$ cat src/rtl/collision_detector.sv
// Collision judge: counts per-frame dino/danger overlap pixels and latches a
// sticky collision after CONFIRM consecutive frames reach THRESH overlap pixels.
module collision_detector #(
  parameter int unsigned   H_TOTAL     = 800,
  parameter int unsigned   V_TOTAL     = 525,
  parameter logic [11:0]   TRANSPARENT = 12'hFFF,
  parameter int unsigned   THRESH      = 4,
  parameter int unsigned   CONFIRM     = 2
) (
  input  logic        clk,
  input  logic        rst,
  input  logic        pix_en,
  input  logic        valid,
  input  logic [9:0]  h_cnt,
  input  logic [9:0]  v_cnt,
  input  logic [11:0] dino_rgb,
  input  logic [11:0] danger_rgb,
  input  logic [1:0]  game_state,
  output logic        is_colision,
  output logic        hit_pulse,
  output logic [9:0]  frame_ovl
);

  localparam logic [9:0] HLast     = 10'(H_TOTAL - 1);
  localparam logic [9:0] VLast     = 10'(V_TOTAL - 1);
  localparam logic [9:0] Thresh    = 10'(THRESH);
  localparam logic [2:0] Confirm   = 3'(CONFIRM);
  localparam logic [9:0] CntMax    = 10'h3FF;

  localparam logic [1:0] GsPlay    = 2'd1;
  localparam logic [1:0] GsOver    = 2'd2;

  typedef enum logic [1:0] {
    StDisarmed = 2'd0,
    StArmed    = 2'd1,
    StHit      = 2'd2
  } state_e;

  state_e     state_q, state_d;
  logic [9:0] ovl_cnt_q, ovl_cnt_d;
  logic [2:0] consec_q, consec_d;
  logic [9:0] frame_ovl_q, frame_ovl_d;
  logic       is_col_q, is_col_d;
  logic       hit_pulse_q, hit_pulse_d;

  logic       ovl_px;
  logic       frame_end;
  logic [9:0] cnt_inc;
  logic       frame_hit;
  logic [2:0] consec_inc;
  logic       gs_play;
  logic       gs_over;
  logic       gs_idle;

  // Per-pixel decode: overlap pixel, frame-end strobe and saturating count.
  always_comb begin
    ovl_px     = pix_en && valid && (dino_rgb != TRANSPARENT) && (danger_rgb != TRANSPARENT);
    frame_end  = pix_en && (h_cnt == HLast) && (v_cnt == VLast);
    // cnt_inc already folds in the frame-end pixel, so it is also the frame total
    cnt_inc    = (ovl_px && (ovl_cnt_q != CntMax)) ? ovl_cnt_q + 10'd1 : ovl_cnt_q;
    frame_hit  = (cnt_inc >= Thresh);
    consec_inc = consec_q + 3'd1;
    gs_play    = (game_state == GsPlay);
    gs_over    = (game_state == GsOver);
    // reserved encoding 3 behaves like IDLE
    gs_idle    = !gs_play && !gs_over;
  end

  // Next-state logic; a game_state change takes priority over a frame end.
  always_comb begin
    state_d     = state_q;
    ovl_cnt_d   = ovl_cnt_q;
    consec_d    = consec_q;
    frame_ovl_d = frame_ovl_q;
    is_col_d    = is_col_q;
    hit_pulse_d = 1'b0;

    unique case (state_q)
      StDisarmed: begin
        ovl_cnt_d = 10'd0;
        consec_d  = 3'd0;
        is_col_d  = 1'b0;
        if (gs_play) begin
          state_d = StArmed;
        end
      end

      StArmed: begin
        if (gs_idle) begin
          state_d   = StDisarmed;
          ovl_cnt_d = 10'd0;
          consec_d  = 3'd0;
          is_col_d  = 1'b0;
        end else if (gs_over) begin
          // game over decided elsewhere: go sticky without announcing a hit
          state_d  = StHit;
          is_col_d = 1'b1;
        end else if (frame_end) begin
          frame_ovl_d = cnt_inc;
          ovl_cnt_d   = 10'd0;
          if (frame_hit) begin
            consec_d = consec_inc;
            if (consec_inc >= Confirm) begin
              state_d     = StHit;
              is_col_d    = 1'b1;
              hit_pulse_d = 1'b1;
            end
          end else begin
            consec_d = 3'd0;
          end
        end else begin
          ovl_cnt_d = cnt_inc;
        end
      end

      StHit: begin
        if (gs_idle) begin
          state_d   = StDisarmed;
          ovl_cnt_d = 10'd0;
          consec_d  = 3'd0;
          is_col_d  = 1'b0;
        end else begin
          // consec frozen; overlap counting continues so frame_ovl stays live
          is_col_d = 1'b1;
          if (frame_end) begin
            frame_ovl_d = cnt_inc;
            ovl_cnt_d   = 10'd0;
          end else begin
            ovl_cnt_d = cnt_inc;
          end
        end
      end

      default: begin
        state_d   = StDisarmed;
        ovl_cnt_d = 10'd0;
        consec_d  = 3'd0;
        is_col_d  = 1'b0;
      end
    endcase
  end

  // State and output registers with asynchronous active-low reset.
  always_ff @(posedge clk or negedge rst) begin
    if (!rst) begin
      state_q     <= StDisarmed;
      ovl_cnt_q   <= 10'd0;
      consec_q    <= 3'd0;
      frame_ovl_q <= 10'd0;
      is_col_q    <= 1'b0;
      hit_pulse_q <= 1'b0;
    end else begin
      state_q     <= state_d;
      ovl_cnt_q   <= ovl_cnt_d;
      consec_q    <= consec_d;
      frame_ovl_q <= frame_ovl_d;
      is_col_q    <= is_col_d;
      hit_pulse_q <= hit_pulse_d;
    end
  end

  assign is_colision = is_col_q;
  assign hit_pulse   = hit_pulse_q;
  assign frame_ovl   = frame_ovl_q;

endmodule

$ cat config.mk
export PLATFORM = ihp-sg13g2
export DESIGN_NAME = collision_detector
export DESIGN_NICKNAME = d
export VERILOG_FILES = /design/src/rtl/collision_detector.sv
export SDC_FILE = /design/constraint.sdc
export NUM_CORES = 1
export LEC_CHECK = 0
export BUFFER_PORTS_ARGS = -buffer_cell sg13g2_buf_2
export CAP_MARGIN = 10
export CORE_MARGIN = 22
export CORE_UTILIZATION = 45
export DETAILED_ROUTE_END_ITERATION = 12
export PLACE_DENSITY = 0.71
export SLEW_MARGIN = 10
export SYNTH_ARGS = -nofsm -noshare
export SYNTH_HDL_FRONTEND = slang
export SYNTH_SLANG_ARGS = --single-unit
$ cat constraint.sdc
create_clock -name clk -period 1.4 [get_ports clk]
set_input_delay 0.28 -clock clk [delete_from_list [all_inputs] [get_ports clk]]
set_output_delay 0.28 -clock clk [all_outputs]
set_load 0.05 [all_outputs]
## Yosys cells after proc, flatten, opt, wreduce, memory -nomap -nowiden

Cells that the tools add are included.

- Order comparisons: 2
- Reduce and logical (&&, ||, !) cells: 15
- Equality and inequality tests: 19
- Muxes and demuxes: 38
- Add/subtract/negate cells: 2

Operators by type and width:

| cell | count |
|---|---|
| 2-to-1 mux 10 bit | 9 |
| one-hot mux 10 bit (2 select lines) | 2 |
| inequality test 12 bit, second input constant | 2 |
| equality test 10 bit, second input constant | 2 |
| 2-to-1 mux 3 bit | 5 |
| 2-to-1 mux 2 bit | 7 |
| 2-to-1 mux 1 bit | 12 |
| inequality test 4 bit, second input constant | 3 |
| adder 10 x 1 -> 10 bit, second input constant | 1 |
| greater-or-equal comparator 10 x 3 -> 1 bit, second input constant | 1 |
| inequality test 10 bit, second input constant | 1 |
| inequality test 2 bit, second input constant | 5 |
| logical AND 1 bit | 7 |
| inequality test 3 bit, second input constant | 2 |
| one-hot mux 2 bit (3 select lines) | 1 |
| one-hot mux 3 bit (2 select lines) | 1 |
| AND reduction 3 bit | 2 |
| AND reduction 5 bit | 1 |
| equality test 2 x 1 -> 1 bit, second input constant | 2 |
| equality test 2 bit, second input constant | 2 |
| AND reduction 4 bit | 1 |
| adder 3 x 1 -> 3 bit, second input constant | 1 |
| greater-or-equal comparator 3 x 2 -> 1 bit, second input constant | 1 |
| logical NOT 1 bit | 2 |
| 3 further kinds | 3 |

- Word-level logic and storage cells: 82
- Bits in registers: 27
- Input bits: 50

## Depth between registers and ports, before layout

Gate-level depths: netlist of run 1.

- Depth after elaboration: 11
- Depth in mapped cells: 8
- Depth with buffers taken out: 6

## Worst setup path after synthesis of run 1

Ideal clock, no wire load.

- Path kind: input to register
- From: in pix_en
- To: reg ovl_cnt_q[2]
- Data required time: 1281 ps
- Arrival time: 1154 ps
- Path slack: 127 ps
- Stages on the path: 6
- Cells stage by stage: nor2b_1 > nand4_1 > nor4_2 > nor2_2 > a21o_1 > a21o_1

- Longest elaborated chain between the ends: 9

Ends and longest elaborated chain:

| element | RTL line | source |
|---|---|---|
| start, declared | 12 | `input logic pix_en,` |
| logical AND 1 bit (3 in a row) | 57 | `ovl_px = pix_en && valid && (dino_rgb != TRANSPARENT) && (danger_rgb != TRANSPARENT);` |
| logical AND 1 bit | 60 | `cnt_inc = (ovl_px && (ovl_cnt_q != CntMax)) ? ovl_cnt_q + 10'd1 : ovl_cnt_q;` |
| 2-to-1 mux 10 bit | 60 |  |
| 2-to-1 mux 10 bit * | 98, 125 |  |
| 2-to-1 mux 10 bit | 94 | `end else if (gs_over) begin` |
| 2-to-1 mux 10 bit | 89 | `if (gs_idle) begin` |
| one-hot mux 10 bit (2 select lines) * | 78 | `unique case (state_q)` |
| end signal, assigned | 154 | `ovl_cnt_q <= ovl_cnt_d;` |
| end, declared | 40 | `logic [9:0] ovl_cnt_q, ovl_cnt_d;` |

Every way passes the cells marked *; elsewhere a longest branch is shown, timed or not. The select of a mux whose other input is x is not followed.
A chain may end at the register's enable or synchronous reset.

## Final worst setup path of run 1

- From: reg ovl_cnt_q[5]
- To: reg frame_ovl_q[8], in the netlist frame_ovl[8]

- Longest elaborated chain between the ends: 7

Ends and longest elaborated chain:

| element | RTL line | source |
|---|---|---|
| branches (longest 2 deep; another with adder 10 x 1 -> 10 bit) | -- |  |
| 2-to-1 mux 10 bit * | 60 |  |
| 2-to-1 mux 10 bit * | 98, 125 |  |
| 2-to-1 mux 10 bit | 94 |  |
| 2-to-1 mux 10 bit | 89 |  |
| one-hot mux 10 bit (2 select lines) * | 78 |  |
| end signal, assigned | 156 | `frame_ovl_q <= frame_ovl_d;` |
| end, declared | 42 | `logic [9:0] frame_ovl_q, frame_ovl_d;` |

Every way passes the cells marked *. The select of a mux whose other input is x is not followed.

==> metrics, run 1 <==
status=finished clean; FP Rows=20; Initial DRC Count=73; die area=0.01505 mm2; hold_buf cts=0; vias in the first global route=1558; layout cell share with drive strength beyond 1=0.2934; reg2reg start=ovl_cnt_q[5]$_DFFE_PN0P_; core area=0.005915 mm2; Flop pwr share=0.726; pwr dens=403.8 mW/mm2; most frequent cells in the layout=buf_2 (64), dfrbpq_1 (27), nand2_1 (23); Setup TNS=0 ns; Initial Utilization=0.4709; Final Hold Fails=0; net count after synthesis=220; worst setup path start=ovl_cnt_q[5]$_DFFE_PN0P_; CTS root buffer=buf_4; crit path max fanout=5; Final Power=1.441 mW; skew final=0.001770 ns; pin count of the biggest net entering global routing=9; vias per cell=5.556; Post-Layout Cell Count=259; critical path class=register to register; total wire length=6081 um; DP Cell Count=252; Critical Path RT=1.46 ns; syn_area_per_cell=16.38 um2; sw frac=0.1406; IO Pins=62; input/output buffers=61; final-report setup violation count=0; GP Congestion=0.6137; post-synthesis cell type count=27; RSZ-0062 raised after global routing=false; Final Slew Violations=0; Critical Path AT=1.34 ns; DIE WIDTH=122.7 um; DR vias=1439; most common cell after layout, fill and taps aside=buf_2; Longest Clk Path Bufs=2; Critical Path End Type=register; slew margin rel.=0.8912; FF-to-FF End=frame_ovl[8]$_DFFE_PN0P_; Max VDD drop=6.537 mV; initial antenna violation count=0; number of buffers created by CTS=5; TAP cells=0; Min Hold Slack=0.2851 ns; Detailed Place HPWL=5164 um; CTS H-tree lvls=2; synth warn=1; P_leak=164.1 nW; Worst Max-Slew Pin Slew=0.2727 ns; TritonCTS clock tree=built; pins over their fanout limit=0; clock network power share=0.199; Ant. Diodes=0; Fmax=782.6 MHz; cell count after synthesis=170; R2R Setup Slk=0.12 ns; Hold Crit Start=frame_ovl[3]$_DFFE_PN0P_; nets=310; P&R area growth vs syn=28.14%; DP Area=0.003484 mm2; final instance area=0.003569 mm2; CP endpoint=frame_ovl[8]$_DFFE_PN0P_; Cell Area, Synth=0.002785 mm2; sw power=202.5 uW; final period utilization=0.9127; DRC=0; GRT overflow=0; Worst path slowest cell=dfrbpq_1; CP startpoint kind=register; first-pass GRT wire length=9475 um; largest stage delay on the critical path=0.22 ns; antenna-violating nets left=0; First-pass DRT Iterations=4; Overall Global Routing Usage=0.05571; Worst Hold Class=register to register; worst path cell trace=nand2_1, nor4_1, nor4_2, buf_1, nand4_1, xor2_1, o21ai_1; FF+latch count, synth=27; clk slew on worst S/H paths=0.05 ns; Int Pwr=1.238 mW; clock latency on the worst-skew pair=0.19 ns; worst-case reg-to-reg path depth=7; Comb power frac=0.075; post-synthesis sequential area ratio=0.4749; max cap viols=0; Clock Sink Count=27; Die Y=122.7 um; Final Critical Period=1.278 ns; routed wire length per instance=23.48 um
-- Yosys cell counts --
cell type  instances  share of area
dfrbpq_1          27           0.47
nand2_1           23          0.060
o21ai_1           19          0.062
a21o_1            14          0.064
nor3_1            13          0.042
nand4_1           11          0.043
nand3_1            9          0.029
xor2_1             8          0.042
nor2b_1            6          0.020
nor2_1             5          0.013
a21oi_1            3         0.0098
and2_1             3         0.0098
nand2b_1           3         0.0098
nor4_1             3          0.012
or2_1              3         0.0098
xnor2_1            3          0.016
a22oi_1            2         0.0078
buf_2              2         0.0065
buf_8              2          0.017
inv_1              2         0.0039
nor4_2             2          0.016
or3_1              2         0.0091
and3_1             1         0.0046
buf_4              1         0.0052
mux2_1             1         0.0065
nor2_2             1         0.0039
or2_2              1         0.0039
-- per-stage QoR --
| step | worst slack [ns] | util |
|---|---|---|
| finish | 0.1222 | 0.6034 |
| global route | 0.009909 | 0.6034 |
| CTS | 0.08836 | 0.6021 |
| detailed placement | -0.06945 | 0.5890 |
| global placement | -0.01504 | 0.5890 |
| floorplan | 0.1272 | - |
-- flip-flops by register name (all words and copies together) (netlist names) --
register     count
is_colision      1
hit_pulse        1
consec_q         3
ovl_cnt_q       10
state_q          2
frame_ovl       10
-- cell families (layout without fill, tap and decap cells) --
group | count (synthesis) | count (layout) | share of synthesized area
mux | 1 | 1 | 0.006515
flops | 27 | 27 | 0.4749
buf+inv | 7 | 96 | 0.03257
simple gates | 86 | 86 | 0.2853
compound gates | 38 | 38 | 0.1433
xor+xnor | 11 | 11 | 0.05733
-- critical path, delay by kind of cell, from the launching register on --
family                    cells  cell delay, ns
xor gates and xnor gates      1            0.16
buffers and inverters         1            0.14
and+or+nand+nor               4            0.53
AOI/OAI and AO/OA             1            0.11
DFF                           1            0.22
-- cell type report --
class | count | area [um2]
clock buffer | 5 | 72.58
clock inverter | 1 | 5.443
fill | 326 | 2346
inverter | 2 | 10.89
multi-input combinational | 136 | 1372
sequential | 27 | 1323
timing repair buffer | 88 | 785.6
-- how the worst min path moves through the flow --
stage | endpoint | cells past startpoint
floorplan | state_q[0]$_DFFE_PN0P_ | 1
global placement | frame_ovl[3]$_DFFE_PN0P_ | 2
detailed placement | frame_ovl[3]$_DFFE_PN0P_ | 2
CTS | frame_ovl[2]$_DFFE_PN0P_ | 2
global route | is_colision$_DFFE_PN0P_ | 1
finish | frame_ovl[3]$_DFFE_PN0P_ | 2
-- timing repair --
item	in CTS	in global routing
setup endpoints to repair	0	1
endpoints found under the hold margin	0	0
setup buffers	0	1
resized for setup	0	0
-- metal layers --
layer	track usage	routed length (um)
Metal3	0.1053	3252
Metal4	0	12
Metal2	0.1184	2815
Metal5	0	0
-- power by group through the flow --
stage | clock, mW | sequential, mW | combinational (mW)
floorplan | 0 | 1.06 | 0.0379
global placement | 0 | 1.06 | 0.106
detailed placement | 0 | 1.06 | 0.108
CTS | 0.302 | 1.04 | 0.108
global route | 0.329 | 1.04 | 0.117
finish | 0.287 | 1.05 | 0.108
Power figures use the tool's default switching activity.
==> run 2, diff against run 1 <==
--- a/config.mk
+++ b/config.mk
@@ -11,7 +11,8 @@
 export CORE_UTILIZATION = 45
 export DETAILED_ROUTE_END_ITERATION = 12
 export PLACE_DENSITY = 0.71
-export SLEW_MARGIN = 10
+export REMOVE_ABC_BUFFERS = 1
+export SLEW_MARGIN = 20
 export SYNTH_ARGS = -nofsm -noshare
 export SYNTH_HDL_FRONTEND = slang
 export SYNTH_SLANG_ARGS = --single-unit
==> run 2 against run 1 <==
Net effect: worst hold slack lost 0.0056 ns; non-clock buffer count grew 3; maximum frequency shrank 2.6%; core utilization grew 0.74 points; sequential power is essentially flat; critical path depth grew 1; setup slack lost 0.034 ns; first-iteration DRC count shrank 9.6%; sequential share of layout area shrank 0.45 points; largest cell class unchanged.
==> metrics, run 2 (same netlist as run 1, synthesis figures left out) <==
status=finished clean; antenna-violating nets left=0 (unchanged); Max VDD drop=3.255 mV (-50%); worst path cell trace=nand4_1, nor4_2, nor4_2, buf_1, nand4_1, buf_2, xor2_1, o21ai_1; most frequent cells in the layout=buf_2 (65), dfrbpq_1 (27), nand2_1 (23), buf_1 (23), o21ai_1 (19); final-report setup violation count=0 (unchanged); RSZ-0062 raised after global routing=false; Min Hold Slack=0.2796 ns (-0.005588 ns); core area=0.005915 mm2 (unchanged); final period utilization=0.9371 (+0.02443); wl on Metal2=2863 um (+1.7%); routed wire length per instance=23.54 um (+0.27%); Final Hold Fails=0 (unchanged); TAP cells=0 (unchanged); final instance area=0.003612 mm2 (+1.2%); crit path max fanout=5 (unchanged); IO Pins=62 (unchanged); Clock Sink Count=27 (unchanged); number of buffers created by CTS=5 (unchanged); Worst Hold Class=input port to async pin; Final Critical Period=1.312 ns (+0.03420 ns); Die Y=122.7 um (unchanged); Initial DRC Count=66 (-9.6%); largest stage delay on the critical path=0.22 ns (about the same); GP Congestion=0.6409 (+4.4%); Routed Metal3 length=3228 um (-0.74%); DIE WIDTH=122.7 um (unchanged); pins over their fanout limit=0 (unchanged); CTS H-tree lvls=2 (unchanged); vias in the first global route=1510 (-3.1%); slew margin rel.=0.8923 (+0.001104); Longest Clk Path Bufs=2 (unchanged); Final Power=1.443 mW (+0.16%); GRT overflow=0 (unchanged); First-pass DRT Iterations=4 (unchanged); die area=0.01505 mm2 (unchanged); DRC=0 (unchanged); Fmax=762.2 MHz (-2.6%); initial antenna violation count=0 (unchanged); CP startpoint kind=register; nets=313 (+0.97%); pwr dens=399.5 mW/mm2 (-1.0%); reg2reg start=ovl_cnt_q[1]$_DFFE_PN0P_; TritonCTS clock tree=built; skew final=0.002489 ns (+0.0007184 ns); Critical Path End Type=register; vias per cell=5.656 (+1.8%); P_leak=158.6 nW (-3.4%); Critical Path RT=1.47 ns (about the same); layout filler cell count=337 (+3.4%); FP Rows=20 (unchanged); worst setup path start=ovl_cnt_q[1]$_DFFE_PN0P_; Ant. Diodes=0 (unchanged); Worst path slowest cell=dfrbpq_1; clk slew on worst S/H paths=0.05 ns (about the same); first-pass GRT wire length=9590 um (+1.2%); Overall Global Routing Usage=0.05697 (+0.001260); Initial Utilization=0.4709 (unchanged); DR vias=1482 (+3.0%); critical path class=register to register; pin count of the biggest net entering global routing=9 (unchanged); Worst Max-Slew Pin Slew=0.2700 ns (-0.002768 ns); Final Slew Violations=0 (unchanged); CTS root buffer=buf_4; clock latency on the worst-skew pair=0.19 ns (about the same); layout cell share with drive strength beyond 1=0.2977 (+0.004274); P&R area growth vs syn=29.71%; Critical Path AT=1.38 ns (+0.04 ns); R2R Setup Slk=0.09 ns (-0.03 ns); max cap viols=0 (unchanged); Metal4 wire length=77 um (+540%); DP Area=0.003507 mm2 (+0.68%); input/output buffers=61 (unchanged); most common cell after layout, fill and taps aside=buf_2; hold_buf cts=0 (unchanged); total wire length=6168 um (+1.4%); Detailed Place HPWL=5183 um (+0.38%)
-- run 2: timing repair --
action / 4_1_cts / 5_1_grt
resized for setup: 0 / 1
setup endpoints to repair: 0 / 7
setup buffers: 0 / 2
-- run 2: power by group --
part / switching [mW] / total [mW] / internal, mW
Combinational: 0.0493 / 0.110 / 0.0609
Sequential: 0.00153 / 1.05 / 1.04
Clock: 0.153 / 0.288 / 0.134
Total: 0.204 / 1.44 / 1.24
-- run 2: final cells by class --
cell class	count	area, um2	share of cell area
clock buffer	5	72.58	0.02009
clock inverter	1	5.443	0.001507
inverter	2	10.89	0.003014
multi-input combinational	136	1383	0.3827
sequential	27	1323	0.3661
timing repair buffer	91	818.3	0.2265
-- run 2: per-stage QoR --
step	setup slack (ns)	cells	TNS [ns]	util
floorplan	-0.07389	165	-0.3894	-
finish	0.08803	262	0	0.6107
CTS	0.04440	260	0	0.6061
detailed placement	-0.07202	254	-0.8678	0.5929
global placement	-0.009900	254	-0.02332	0.5929
global route	0.0006395	262	0	0.6107
-- run 2: worst paths after layout --
| check | endpoint | cells after the start |
|---|---|---|
| min in group clk | frame_ovl[4]$_DFFE_PN0P_ | 2 |
| worst max-delay path | frame_ovl[8]$_DFFE_PN0P_ | 8 |
| max in group asynchronous | frame_ovl[7]$_DFFE_PN0P_ | 2 |
| worst max register to register | frame_ovl[8]$_DFFE_PN0P_ | 8 |
| worst min register to register | frame_ovl[4]$_DFFE_PN0P_ | 2 |
| worst min-delay path | is_colision$_DFFE_PN0P_ | 1 |
-- run 2: critical path, delay by kind of cell (launching register included) --
kind / cells / cell delay [ns]
flops: 1 / 0.22
compound gates: 1 / 0.08
simple gates: 4 / 0.49
xor+xnor: 1 / 0.10
buf+inv: 2 / 0.28
-- run 2: metal layers --
metal | part of all wire | global-route usage | up-vias
Metal3 | 0.52 | 0.09928 | 20
Metal5 | 0 | 0 | -
Metal1 | - | - | 816
Metal2 | 0.46 | 0.1323 | 646
Metal4 | 0.012 | 0 | 0
==> run 3, diff against run 2 <==
==> constraint.sdc (replaced) <==
create_clock -name clk -period 1.5 [get_ports clk]
set_input_delay 0.3 -clock clk [delete_from_list [all_inputs] [get_ports clk]]
set_output_delay 0.3 -clock clk [all_outputs]
set_load 0.05 [all_outputs]
==> run 3 against run 2 <==
Net effect: first-iteration DRC count decreased by 35%; highest routed layer unchanged; critical path depth unchanged; design area decreased by 2.5%; worst hold slack improved by 0.0032 ns; global-route usage decreased by 0.11 points; register-to-register slack improved by 0.08 ns; sequential share of layout area increased by 0.92 points; sequential power decreased by 7%; final cell count decreased by 3.1%; core utilization decreased by 1.5 points; clock skew increased by 0.0040 ns; critical path type unchanged; non-clock buffer count decreased by 8.
==> metrics, run 3 (same netlist as run 1, synthesis figures left out) <==
status=finished clean; GRT overflow=0 (unchanged); hold_buf cts=0 (unchanged); Overall Global Routing Usage=0.05591 (-0.001061); pins over their fanout limit=0 (unchanged); input/output buffers=61 (unchanged); clk slew on worst S/H paths=0.05 ns (about the same); Initial Utilization=0.4709 (unchanged); R2R Setup Slk=0.17 ns (+0.08 ns); RSZ-0062 raised after global routing=false; most common cell after layout, fill and taps aside=buf_2; P&R area growth vs syn=26.51%; Detailed Place HPWL=5055 um (-2.5%); Metal4 Usage GRT=0 (unchanged); DRC=0 (unchanged); vias per cell=5.614 (-0.75%); CTS root buffer=buf_4; core area=0.005915 mm2 (unchanged); Metal3 usage in global routing=0.1058 (+0.006480); layout cell share with drive strength beyond 1=0.2913 (-0.006371); First-pass DRT Iterations=4 (unchanged); final period utilization=0.8894 (-0.04777); DP Cell Count=248 (-2.4%); max cap viols=0 (unchanged); final-report setup violation count=0 (unchanged); final instance area=0.003524 mm2 (-2.5%); slew margin rel.=0.8996 (+0.007273); Die Y=122.7 um (unchanged); Critical Path RT=1.59 ns (+0.12 ns); DP Area=0.003446 mm2 (-1.8%); Final Power=1.350 mW (-6.5%); nets=305 (-2.6%); Metal2 Track Usage GR=0.1187 (-0.01353); skew final=0.006441 ns (+0.003952 ns); Ant. Diodes=0 (unchanged); GRT busiest layer=Metal2; Worst Hold Class=register to register; Final Hold Fails=0 (unchanged); Setup TNS=0 ns (unchanged); die area=0.01505 mm2 (unchanged); initial antenna violation count=0 (unchanged); IO Pins=62 (unchanged); P_leak=162.9 nW (+2.7%); final setup margin=0.1660 ns (+0.07794 ns); layout filler cell count=342 (+1.5%); CP startpoint kind=register; CTS H-tree lvls=2 (unchanged); Clock Sink Count=27 (unchanged); routed wire length per instance=23.55 um (about the same); Initial DRC Count=43 (-35%); Final Critical Period=1.334 ns (+0.02206 ns); critical path class=register to register; TritonCTS clock tree=built; DR vias=1426 (-3.8%); Critical Path AT=1.43 ns (+0.05 ns); antenna-violating nets left=0 (unchanged); Worst Max-Slew Pin Slew=0.2517 ns (-0.01824 ns); Post-Layout Cell Count=254 (-3.1%); Final Slew Violations=0 (unchanged); pwr dens=383.1 mW/mm2 (-4.1%); Max VDD drop=3.340 mV (+2.6%); Critical Path End Type=register; FP Rows=20 (unchanged); Fmax=749.6 MHz (-1.7%); pre-CTS WS=0.05651 ns (+0.1285 ns); clock latency on the worst-skew pair=0.20 ns (about the same); GP Congestion=0.6239 (-2.7%); buffer count from post-CTS setup fixing=0 (unchanged); post_cts resized=0 (unchanged); vias in the first global route=1500 (-0.66%); Longest Clk Path Bufs=2 (unchanged); TAP cells=0 (unchanged); first-pass GRT wire length=9367 um (-2.3%); DIE WIDTH=122.7 um (unchanged); total wire length=5981 um (-3.0%); pin count of the biggest net entering global routing=9 (unchanged); number of buffers created by CTS=5 (unchanged); most frequent cells in the layout=buf_2 (63), dfrbpq_1 (27), nand2_1 (23); crit path max fanout=8 (+3)
==> run 3: changes by cell type in the layout (fill, tap and decap cells not counted), sizes merged <==
cell	delta
buf	-8
==> run 3: stage by stage <==
stage,hold WS [ns],util
floorplan,0.2565,-
global placement,0.2717,0.5825
detailed placement,0.2725,0.5825
CTS,0.2864,0.5957
global route,0.3051,0.5957
finish,0.2827,0.5957
==> run 3: area by class of cell <==
cell class                 count  area [um2]  area share
timing repair buffer          83       740.3      0.2101
clock buffer                   5       72.58     0.02060
sequential                    27        1323      0.3754
inverter                       2       10.89    0.003090
multi-input combinational    136        1372      0.3893
clock inverter                 1       5.443    0.001545
==> run 3: critical path, stage by stage (launching register included) <==
cell and delay (ns):
dfrbpq_1 0.24, nand3_1 0.10, nor4_1 0.06, nor4_2 0.19
buf_2 0.18, buf_1 0.11, nand2_1 0.10, a21o_1 0.13
a21o_1 0.11
==> run 3: worst paths after layout <==
path,from,endpoint,cells past startpoint
min in group asynchronous,rst,hit_pulse$_DFF_PN0_,2
max in group asynchronous,rst,frame_ovl[7]$_DFFE_PN0P_,2
min reg2reg,state_q[0]$_DFFE_PN0P_,state_q[0]$_DFFE_PN0P_,1
min,state_q[0]$_DFFE_PN0P_,state_q[0]$_DFFE_PN0P_,1
max,ovl_cnt_q[7]$_DFFE_PN0P_,ovl_cnt_q[1]$_DFFE_PN0P_,8
max reg2reg,ovl_cnt_q[7]$_DFFE_PN0P_,ovl_cnt_q[1]$_DFFE_PN0P_,8
==> run 3: report_power, final <==
group | switching [mW] | internal (mW)
Clock | 0.149 | 0.125
Combinational | 0.0446 | 0.0551
Sequential | 0.00152 | 0.974
Total | 0.195 | 1.15
==> run 3: routing by layer <==
| metal | vias up | wire (um) |
|---|---|---|
| Metal3 | 18 | 3212 |
| Metal5 | - | 0 |
| Metal1 | 800 | - |
| Metal4 | 0 | 51 |
| Metal2 | 608 | 2717 |
